==> src/rtl/led_ctrl_pkg.sv <==
// Shared mode encoding, pattern lengths and the LED pattern lookup for the LED sequencer.
package led_ctrl_pkg;

  localparam int LED_W = 8;
  localparam int POS_W = 4;

  typedef enum logic [1:0] {
    MODE_OFF    = 2'd0,
    MODE_WALK   = 2'd1,
    MODE_BOUNCE = 2'd2,
    MODE_BLINK  = 2'd3
  } mode_e;

  localparam logic [POS_W-1:0] LAST_OFF    = POS_W'(0);
  localparam logic [POS_W-1:0] LAST_WALK   = POS_W'(7);
  localparam logic [POS_W-1:0] LAST_BOUNCE = POS_W'(13);
  localparam logic [POS_W-1:0] LAST_BLINK  = POS_W'(1);

  localparam logic [LED_W-1:0] LED_ONE = LED_W'(1);

  function automatic logic [POS_W-1:0] last_pos(input mode_e m);
    case (m)
      MODE_WALK:   last_pos = LAST_WALK;
      MODE_BOUNCE: last_pos = LAST_BOUNCE;
      MODE_BLINK:  last_pos = LAST_BLINK;
      default:     last_pos = LAST_OFF;
    endcase
  endfunction

  function automatic logic [LED_W-1:0] pattern(input mode_e m, input logic [POS_W-1:0] pos);
    logic [POS_W-1:0] mirror;
    mirror = POS_W'(14) - pos;
    case (m)
      MODE_WALK:   pattern = LED_ONE << pos[2:0];
      // The return leg retraces the outward leg without repeating either end LED.
      MODE_BOUNCE: pattern = (pos < POS_W'(8)) ? (LED_ONE << pos[2:0]) : (LED_ONE << mirror[2:0]);
      MODE_BLINK:  pattern = pos[0] ? '0 : '1;
      default:     pattern = '0;
    endcase
  endfunction

endpackage

==> src/rtl/led_prescaler.sv <==
// Step prescaler: counts 0..STEP_DIV-1 and raises o_tick during the terminal count.
module led_prescaler #(
  parameter int STEP_DIV = 1000000,
  parameter int DIV_W    = 20
) (
  input  logic i_clk,
  input  logic i_reset,
  output logic o_tick
);

  localparam logic [DIV_W-1:0] CNT_MAX = DIV_W'(STEP_DIV - 1);

  logic [DIV_W-1:0] cnt_p1;

  assign o_tick = (cnt_p1 == CNT_MAX);

  always_ff @(posedge i_clk) begin
    if (i_reset)     cnt_p1 <= '0;
    else if (o_tick) cnt_p1 <= '0;
    else             cnt_p1 <= cnt_p1 + DIV_W'(1);
  end

endmodule

==> src/rtl/led_pattern_ctrl.sv <==
// LED bank sequencer: applies handshaked mode requests only at pattern boundaries.
// Optional LED_CTRL_PWM_EN adds an i_duty brightness control on o_led.
module led_pattern_ctrl
  import led_ctrl_pkg::*;
#(
  parameter int STEP_DIV = 1000000,
  parameter int DIV_W    = 20
) (
  input  logic             i_clk,
  input  logic             i_reset,
`ifdef LED_CTRL_PWM_EN
  input  logic [3:0]       i_duty,
`endif
  input  logic             i_mode_valid,
  input  logic [1:0]       i_mode,
  output logic             o_mode_ready,
  output logic [1:0]       o_mode,
  output logic [LED_W-1:0] o_led,
  output logic             o_step,
  output logic             o_busy
);

  logic             tick;
  mode_e            mode_p1, mode_d;
  logic [POS_W-1:0] pos_p1, pos_d;
  logic [LED_W-1:0] pat_p1, pat_d;
  logic             step_p1;
  logic             vld_p1, vld_d;
  mode_e            pend_mode_p1, pend_mode_d;

  led_prescaler #(
    .STEP_DIV (STEP_DIV),
    .DIV_W    (DIV_W)
  ) u_prescaler (
    .i_clk   (i_clk),
    .i_reset (i_reset),
    .o_tick  (tick)
  );

  always_comb begin
    mode_d      = mode_p1;
    pos_d       = pos_p1;
    pat_d       = pat_p1;
    vld_d       = vld_p1;
    pend_mode_d = pend_mode_p1;
    if (tick) begin
      if (vld_p1 && (pos_p1 == last_pos(mode_p1))) begin
        mode_d = pend_mode_p1;
        pos_d  = '0;
        pat_d  = pattern(pend_mode_p1, '0);
        vld_d  = 1'b0;
      end else begin
        pos_d = (pos_p1 == last_pos(mode_p1)) ? '0 : pos_p1 + POS_W'(1);
        pat_d = pattern(mode_p1, pos_d);
      end
    end
    // Accept and apply are exclusive: accept needs an empty slot, apply needs a full one.
    if (!vld_p1 && i_mode_valid) begin
      vld_d       = 1'b1;
      pend_mode_d = mode_e'(i_mode);
    end
  end

  // Stage p1: mode, position, pattern and pending-request registers
  always_ff @(posedge i_clk) begin
    if (i_reset) begin
      mode_p1 <= MODE_OFF;
      pos_p1  <= '0;
      pat_p1  <= '0;
      step_p1 <= 1'b0;
      vld_p1  <= 1'b0;
    end else begin
      mode_p1 <= mode_d;
      pos_p1  <= pos_d;
      pat_p1  <= pat_d;
      step_p1 <= tick;
      vld_p1  <= vld_d;
    end
  end

  always_ff @(posedge i_clk) begin
    pend_mode_p1 <= pend_mode_d;
  end

  assign o_mode_ready = ~vld_p1;
  assign o_busy       = vld_p1;
  assign o_mode       = mode_p1;
  assign o_step       = step_p1;

`ifdef LED_CTRL_PWM_EN
  logic [3:0] pwm_cnt_p1;

  always_ff @(posedge i_clk) begin
    if (i_reset) pwm_cnt_p1 <= '0;
    else         pwm_cnt_p1 <= pwm_cnt_p1 + 4'd1;
  end

  assign o_led = pat_p1 & {LED_W{pwm_cnt_p1 < i_duty}};
`else
  assign o_led = pat_p1;
`endif

endmodule

==> config.mk <==
export PLATFORM = ihp-sg13g2
export DESIGN_NAME = led_pattern_ctrl
export DESIGN_NICKNAME = d
export VERILOG_FILES = /design/src/rtl/led_ctrl_pkg.sv /design/src/rtl/led_prescaler.sv /design/src/rtl/led_pattern_ctrl.sv
export SDC_FILE = /design/constraint.sdc
export NUM_CORES = 1
export LEC_CHECK = 0
export ABC_CLOCK_PERIOD_IN_PS = 1300
export BUFFER_PORTS_ARGS = -buffer_cell sg13g2_buf_4
export CAP_MARGIN = 5
export CORE_ASPECT_RATIO = 2
export CORE_MARGIN = 22
export CORE_UTILIZATION = 36
export DETAILED_ROUTE_END_ITERATION = 7
export PLACE_DENSITY = 0.56
export SETUP_SLACK_MARGIN = 0.02
export SYNTH_ARGS = -nofsm -noshare
export SYNTH_HDL_FRONTEND = slang
export SYNTH_SLANG_ARGS = --single-unit
==> constraint.sdc <==
create_clock -name i_clk -period 1.3 [get_ports i_clk]
set_clock_uncertainty 0.05 [all_clocks]
set_input_delay 0.13 -clock i_clk [delete_from_list [all_inputs] [get_ports i_clk]]
set_output_delay 0.13 -clock i_clk [all_outputs]
set_load 0.02 [all_outputs]
# After elaboration in Yosys (flattened, before gate mapping)
# Index checks and enable logic that the tools add are counted.
# W data, S select, Z words.
# op_classes
n_lt_le_gt_ge,1
shifts,2
eq_ne,9
reduce_logical,9
bitwise_logic,1
n_mux,14
n_addsub,3
# op_table
operator,n
$mux W8,3
$pmux W8 S3,1
$add A20 B1 Y20 const B,1
$eq A20 B20 Y1 const B,1
$mux W4,5
$pmux W8 S2,1
$shl A1 B3 Y8 const A,2
$pmux W4 S3,1
$eq A2 B2 Y1 const B,4
$eq A4 B4 Y1,2
$add A4 B1 Y4 const B,1
$eq A2 B1 Y1 const B,2
$lt A4 B4 Y1 const B,1
$reduce_and A2 Y1,2
$reduce_bool A2 Y1,2
$reduce_or A2 Y1,2
$mux W1,3
$sub A3 B3 Y3 const A,1
$logic_and A1 B1 Y1,2
$logic_not A1 Y1,1
$not A1 Y1,1
# totals
regBits,38
out_inout_bits,13
wordCells,46

# Depth between registers and ports, before layout
# Gate-level depths: netlist of the first run.
# logic_depth
depth_word,14
mapped_depth,7

# Cells and area by module
# From an unflattened synthesis of the first run, not the netlist that was laid out.
# unflattened
hier_cells,239
area_unflattened_um2,3855.5
# by_module_without_submodules
mod,cells_per_inst,area_each_um2,instances
led_pattern_ctrl,131,1977.6,1
led_prescaler,108,1877.9,1

# Least setup slack after synthesis of the first run
# OpenSTA, ideal clock, no wires.
# synth_path
kind,register to register
start,register mode_p1[1] (netlist: o_mode[1])
end,register mode_p1[1] (netlist: o_mode[1])
required_time_ns,1.132
n_path_buf,1
t_arrival_ns,1.180
stages_incl_launch_ff,8
period_less_slack_ns,1.347
setup_ns,0.118
path_slack_ns,-0.047
cell_sequence,dfrbpq_1 buf_8 nand2b_1 nor3_1 a221oi_1 or3_1 mux2_1 nor2b_1
# synth_between
elab_chain_len,6
elab_cells_between_ends,8
# synth_lines
item,line_no,text
from (decl),led_pattern_ctrl.sv:24,"mode_e mode_p1, mode_d;"
from (signal assigned),led_pattern_ctrl.sv:73,mode_p1 <= mode_d;
$eq A2 B2 Y1 / $eq A2 B1 Y1 (equally long branches),led_ctrl_pkg.sv:22,case (m)
$pmux W4 S3 (*),led_ctrl_pkg.sv:22,
$mux W4 (*),led_pattern_ctrl.sv:46,if (tick) begin
$eq A4 B4 Y1 (*),led_pattern_ctrl.sv:47,if (vld_p1 && (pos_p1 == last_pos(mode_p1))) begin
$logic_and A1 B1 Y1 (*),led_pattern_ctrl.sv:47,
$reduce_and A2 Y1 (no line) (*),--,
# Mark *: on every way between the ends. The rest lies on a longest branch, timed or not. The select of a mux whose other input is x is not followed.
# A chain may end at the register's enable or synchronous reset.

# Worst setup path in the final report of the first run
# layout_path
start,register pos_p1[3]
end,register mode_p1[1] (netlist: o_mode[1])
# layout_between
elab_chain_len,3
# layout_lines
item,line_no,text
from (decl),led_pattern_ctrl.sv:25,"logic [POS_W-1:0] pos_p1, pos_d;"
from (signal assigned),led_pattern_ctrl.sv:74,pos_p1 <= pos_d;
$eq A4 B4 Y1,led_pattern_ctrl.sv:47,
$logic_and A1 B1 Y1,led_pattern_ctrl.sv:47,
$reduce_and A2 Y1 (no line),--,
# Every way passes these cells.

==> qor.csv, run 1 <==
metric,value,unit
ys_seq_area_share,49.4,%
ir_worst_vdd,3.55,mV
overflow,0,
start_util,36.4,%
fin_nets,341,
tns,-0.0298,ns
drive_gt1_share,17.0,%
core,10300,µm²
fmax,761,MHz
synth_area_per_cell,16.4,µm²
antenna_left,0,
relSlewSlack,91.6,%
drv_fanout,0,
rsz0062_at_grt,yes,
die_area,22000,µm²
start_kind,register,
insertion_delay,0.17,ns
postRouteWirelength,6750,µm
dpl_cell_area,4510,µm²
grt_max_degree,9,
powerDensity,524,nW/µm²
syn_inst,230,
yosysWarnings,1,
place.gp.congestion,0.479,
cts.clk_slew.worst_paths,0.03,ns
fin_crit_sh,101,%
htree_num_levels,3,
end_kind,register,
grt_use_metal4,0.217,%
hold_viol_final,0,
grt.total_usage,4.54,%
routedWlPerCell,19.8,µm
ys_ff_latch,38,
drtIter0Drc,91,
nWellTaps,0,
grt_pass1_wl,10800,µm
slew_viol_final,0,
cts_buffers,9,
port_buffers,17,
ioPinCount,18,
finalSetupViolations,2,
fin_ws,-0.0149,ns
dp_hpwl,5370,µm
use_metal3,4.96,%
p_leak,352,nW
r2r_cells,8,
placementRows,38,
final_cell_mix,"44 x buf_1, 38 x tiehi, 34 x dfrbpq_1, 27 x nor2_1, 22 x inv_1",
drc,0,
synth_area,3770,µm²
die_x,116,µm
crit_required,1.30,ns
clockRootBuffer,buf_8,
min_path_cells,2,
via_per_inst,5.13,
antennaDiodeCount,0,
hp-class,in2reg,
clock_path_buffers,2,
cp_max_fo,5,
detail_route.first_pass.iterations,4,
cts_tree,built,
wl_metal4,315,µm
final_core_util,47.7,%
finish.instance_area,4940,µm²
die_h,189,µm
max-cap-violations,0,
top_usage_layer,Metal2,
wl_metal2,4430,µm
nFillCells,669,
violations,setup timing,
yosysUniqueCellTypes,30,
worst_slew_pin_slew,0.210,ns
run_status,"finished, violations left",
syn2layout_area_growth,31.0,%
antenna_found_initial,0,
dr_total_vias,1749,
holdWs,0.0573,ns
grt_use_metal2,14.3,%
final_common_cell,buf_1,
cp.arrival,1.32,ns
wl_metal3,2010,µm
worstSetupPathType,reg2reg,
grt_pass1_vias,1705,
place_ws,-0.0775,ns
cts_num_sinks,38,
fin_crit,1.31,ns
==> repair_timing <==
action,in CTS,in global routing
hold buffers,0,0
gates resized for setup,5,18
endpoints found under the setup margin,17,32
pin swaps,5,19
endpoints found under the hold margin,0,0
setup buffers,4,3
==> final cells by class <==
cell class                      count  area, µm²  area share [%]
Multi-Input combinational cell    159       1670            33.8
Timing Repair Buffer               70        755            15.3
Inverter                           20        109            2.21
Clock inverter                      2       10.9           0.221
Clock buffer                       14        249            5.03
Sequential cell                    38       1870            37.9
Tie cell                           38        276            5.59
==> per-stage QoR <==
step	power (mW)	instances
6_report	2.59	341
3_3_place_gp	1.70	319
5_1_grt	2.67	341
4_1_cts	2.60	339
2_1_floorplan	1.67	267
3_5_place_dp	1.70	319
==> cell families after synthesis <==
kind of cell	after synthesis	share of synthesized area, %
simple gates	97	22.8
compound gates	40	11.2
flops	38	49.4
buf+inv	32	7.51
xor+xnor	18	6.93
mux	4	1.93
other cells	1	0.193
==> path summary, 6_finish.rpt <==
path | start | end | slack (ns)
min reg2reg | o_led[3] | o_led[3] | 0.25
max | pos_p1[3] | o_mode[1] | -0.01
max reg2reg | pos_p1[3] | o_mode[1] | -0.01
min | i_reset | o_mode[1] | 0.06
==> worst max-delay path: stages (launching register included) <==
cell	delay (ns)
dfrbpq_1	0.20
nand2b_1	0.10
o21ai_1	0.15
a221oi_1	0.14
buf_2	0.11
buf_1	0.07
or3_1	0.16
mux2_1	0.14
nor2b_1	0.08
==> synthesized netlist by cell type, drive strengths merged <==
| library cell | count | share of area, % |
|---|---|---|
| tiehi | 1 | 0.19 |
| nand3 | 11 | 2.6 |
| buf | 12 | 4.6 |
| and2 | 7 | 1.7 |
| a21o | 1 | 0.34 |
| nor2b | 6 | 1.4 |
| nand2 | 15 | 2.9 |
| nand3b | 2 | 0.67 |
| o21ai | 15 | 3.6 |
| or2 | 2 | 0.48 |
| nor4 | 4 | 1.2 |
| nor2 | 30 | 6.0 |
| inv | 20 | 2.9 |
| a221oi | 10 | 3.9 |
| and3 | 1 | 0.34 |
| xnor2 | 8 | 3.1 |
| mux2 | 4 | 1.9 |
| a22oi | 1 | 0.29 |
| dfrbpq | 38 | 49 |
| and4 | 1 | 0.39 |
| nand4 | 5 | 1.4 |
| a21oi | 13 | 3.1 |
| xor2 | 10 | 3.9 |
| nand2b | 5 | 1.2 |
| nor3 | 6 | 1.8 |
| or3 | 2 | 0.67 |
==> registers in the layout (all words and copies together) (netlist names) <==
name                count
o_mode                  2
o_led                   8
u_prescaler.cnt_p1     20
pos_p1                  4
o_step                  1
o_busy                  1
pend_mode_p1            2
==> routing by layer <==
| metal | part of all wire (%) | vias up |
|---|---|---|
| Metal4 | 4.7 | 0 |
| Metal2 | 66 | 721 |
| Metal1 | - | 989 |
| Metal5 | 0 | - |
| Metal3 | 30 | 39 |
==> where the power goes <==
part,switching [mW],internal (mW),total (mW)
clock network,0.333,0.556,0.889
logic,0.0441,0.0386,0.0827
registers,0.0104,1.60,1.61
(Power assumes the default switching activity.)
==> run 2, diff against run 1 <==
--- a/config.mk
+++ b/config.mk
@@ -5,6 +5,7 @@
 export SDC_FILE = /design/constraint.sdc
 export NUM_CORES = 1
 export LEC_CHECK = 0
+export ABC_AREA = 1
 export ABC_CLOCK_PERIOD_IN_PS = 1300
 export BUFFER_PORTS_ARGS = -buffer_cell sg13g2_buf_4
 export CAP_MARGIN = 5
@@ -12,7 +13,7 @@
 export CORE_MARGIN = 22
 export CORE_UTILIZATION = 36
 export DETAILED_ROUTE_END_ITERATION = 7
-export PLACE_DENSITY = 0.56
+export PLACE_DENSITY = 0.57
 export SETUP_SLACK_MARGIN = 0.02
 export SYNTH_ARGS = -nofsm -noshare
 export SYNTH_HDL_FRONTEND = slang
==> qor.csv, run 2 <==
metric,value,unit
run_status,"finished, violations left",
violations,setup timing,
clock_path_buffers,2,
htree_num_levels,3,
top_register,u_prescaler.cnt_p1,
synth_area,3530,µm²
ys_ff_latch,38,
start_util,37.2,%
cp_slowest_stage_delay,0.19,ns
min-delay-start,i_mode[1],
cpMaxStageDelayCell,dfrbpq_2,
finish.instance_area,5090,µm²
whs_endpoint,pend_mode_p1[1],
port_buffers,17,
start_kind,register,
fin_ws,-0.215,ns
final_common_cell,buf_1,
antenna_left,0,
max-cap-violations,0,
grt.total_usage,5.10,%
crit_required,1.36,ns
dpl_cell_area,4640,µm²
ys.flop_type,dfrbpq_1,
drc,0,
crit_path_frequent_cell,nor3_2,
yosys.area.top_type,dfrbpq_1,
placementRows,36,
slew_viol_final,0,
cts_buffers,9,
worst_slew_pin_slew,0.217,ns
ioPinCount,18,
die_h,184,µm
yosys-top-cells-count,"44 x nand2_1, 38 x dfrbpq_1, 36 x nor2_1",
min_path_cells,3,
place.gp.congestion,0.469,
synth.area.top_cells,"dfrbpq_1 53%, nand2_1 9.1%, nor2_1 7.4%",
crit_family,simple AND/OR/NAND/NOR gates,
die_x,114,µm
drtIter0Drc,121,
die_area,21000,µm²
timing.critical_path.buf_inv,1,
grt_pass1_wl,11500,µm
fin_crit_sh,117,%
detail_route.first_pass.iterations,4,
syn2layout_area_growth,44.2,%
final_cell_mix,"77 x buf_1, 38 x tiehi, 33 x dfrbpq_1, 31 x nand2_1",
antenna_found_initial,0,
holdWs,0.0410,ns
cts_tree,built,
yosysUniqueCellTypes,23,
cp.arrival,1.58,ns
drv_fanout,0,
core,9470,µm²
worstSetupPathType,reg2reg,
syn_inst,244,
relSlewSlack,91.3,%
end_kind,register,
fin_nets,399,
nWellTaps,0,
p_leak,290,nW
ir_worst_vdd,4.32,mV
routedWlPerCell,17.8,µm
fmax,660,MHz
rsz0062_at_grt,yes,
postRouteWirelength,7080,µm
fin_crit,1.51,ns
hp-class,in2reg,
cts.clk_slew.worst_paths,0.04,ns
yosysWarnings,1,
cts_num_sinks,38,
r2r_cells,12,
timing.critical_path.cells,nand2_2 > nor3_2 > nand4_1 > nor3_2 > nand3_1 > nor3_2 > nand3_1 > nor3_2 > buf_1 > nand3_1 > nand2_1 > nor2b_2,
largest_reg_flops,20,
dr_total_vias,1965,
ys_seq_area_share,52.8,%
insertion_delay,0.23,ns
reg2reg_from,u_prescaler.cnt_p1[1],
hold_viol_final,0,
r2r_end,u_prescaler.cnt_p1[19],
yosysMostFrequentCell,nand2_1,
grt_max_degree,9,
powerDensity,449,nW/µm²
via_per_inst,4.94,
grt_pass1_vias,1889,
finalSetupViolations,18,
synth_top_area_share,52.8,%
cp_max_fo,4,
synth_area_per_cell,14.5,µm²
antennaDiodeCount,0,
drive_gt1_share,23.1,%
overflow,0,
reg2reg_slack,-0.21,ns
dp_hpwl,5360,µm
clockRootBuffer,buf_4,
-- run 2: what timing repair did --
| action | in CTS | in global routing |
|---|---|---|
| hold endpoints to repair | 2 | 0 |
| hold buffers | 1 | 0 |
| setup buffers | 15 | 7 |
| resized for setup | 29 | 15 |
| pin swaps | 15 | 13 |
| endpoints found under the setup margin | 19 | 33 |
-- run 2: power breakdown --
| group | internal, mW | switching [mW] |
|---|---|---|
| Combinational | 0.0388 | 0.0629 |
| Clock | 0.293 | 0.288 |
| Sequential | 1.59 | 0.00467 |
| Total | 1.93 | 0.356 |
-- run 2: logic make-up after synthesis --
group / count (synthesis) / synth area share [%]
AND/OR/NAND/NOR: 131 / 31.0
XOR/XNOR: 3 / 1.23
buffers and inverters: 37 / 5.92
AO/OA/AOI/OAI: 34 / 8.85
flip-flops: 38 / 52.8
other: 1 / 0.206
-- run 2: worst max-delay path by stage --
stage / depth (start not counted) / from / end / slack, ns
3_3_place_gp: 12 / o_mode[0] / o_led[0] / -0.18
6_report: 12 / u_prescaler.cnt_p1[1] / u_prescaler.cnt_p1[19] / -0.21
2_1_floorplan: 11 / u_prescaler.cnt_p1[1] / u_prescaler.cnt_p1[19] / -0.28
3_5_place_dp: 11 / u_prescaler.cnt_p1[1] / u_prescaler.cnt_p1[19] / -0.23
4_1_cts: 11 / u_prescaler.cnt_p1[1] / u_prescaler.cnt_p1[19] / -0.24
5_1_grt: 11 / u_prescaler.cnt_p1[3] / u_prescaler.cnt_p1[19] / -0.41
-- run 2: worst register-to-register path, stage delays in order (launching register included) --
cell and delay (ns):
dfrbpq_2 0.19, nand2_2 0.06, nor3_2 0.08, nand4_1 0.15, nor3_2 0.11, nand3_1 0.13
nor3_2 0.10, nand3_1 0.14, nor3_2 0.15, buf_1 0.11, nand3_1 0.06, nand2_1 0.05
nor2b_2 0.03
-- run 2: stage by stage --
stage | TNS (ns) | instances | power (mW) | utilization (%) | setup WS (ns)
after floorplan | -1.83 | 281 | 1.67 | - | -0.279
after global placement | -2.22 | 367 | 1.71 | 49.0 | -0.181
after detailed placement | -2.53 | 367 | 1.71 | 49.0 | -0.231
after CTS | -2.40 | 396 | 2.30 | 53.1 | -0.239
after global routing | -4.77 | 398 | 2.36 | 53.7 | -0.408
final | -2.21 | 398 | 2.28 | 53.7 | -0.215
-- run 2: cell type report --
class / instances / area (µm²)
Fill cell: 584 / 4380
Inverter: 35 / 218
Multi-Input combinational cell: 168 / 1570
Timing Repair Buffer: 104 / 978
Clock buffer: 13 / 160
Sequential cell: 38 / 1870
Tie cell: 38 / 276
Clock inverter: 2 / 10.9
-- run 2: layer usage --
metal,up-vias,global-route usage (%),routed length (µm)
Metal4,0,0.528,306
Metal2,822,15.5,4550
Metal3,49,5.67,2220
Metal1,1094,-,-
Metal5,-,0,0
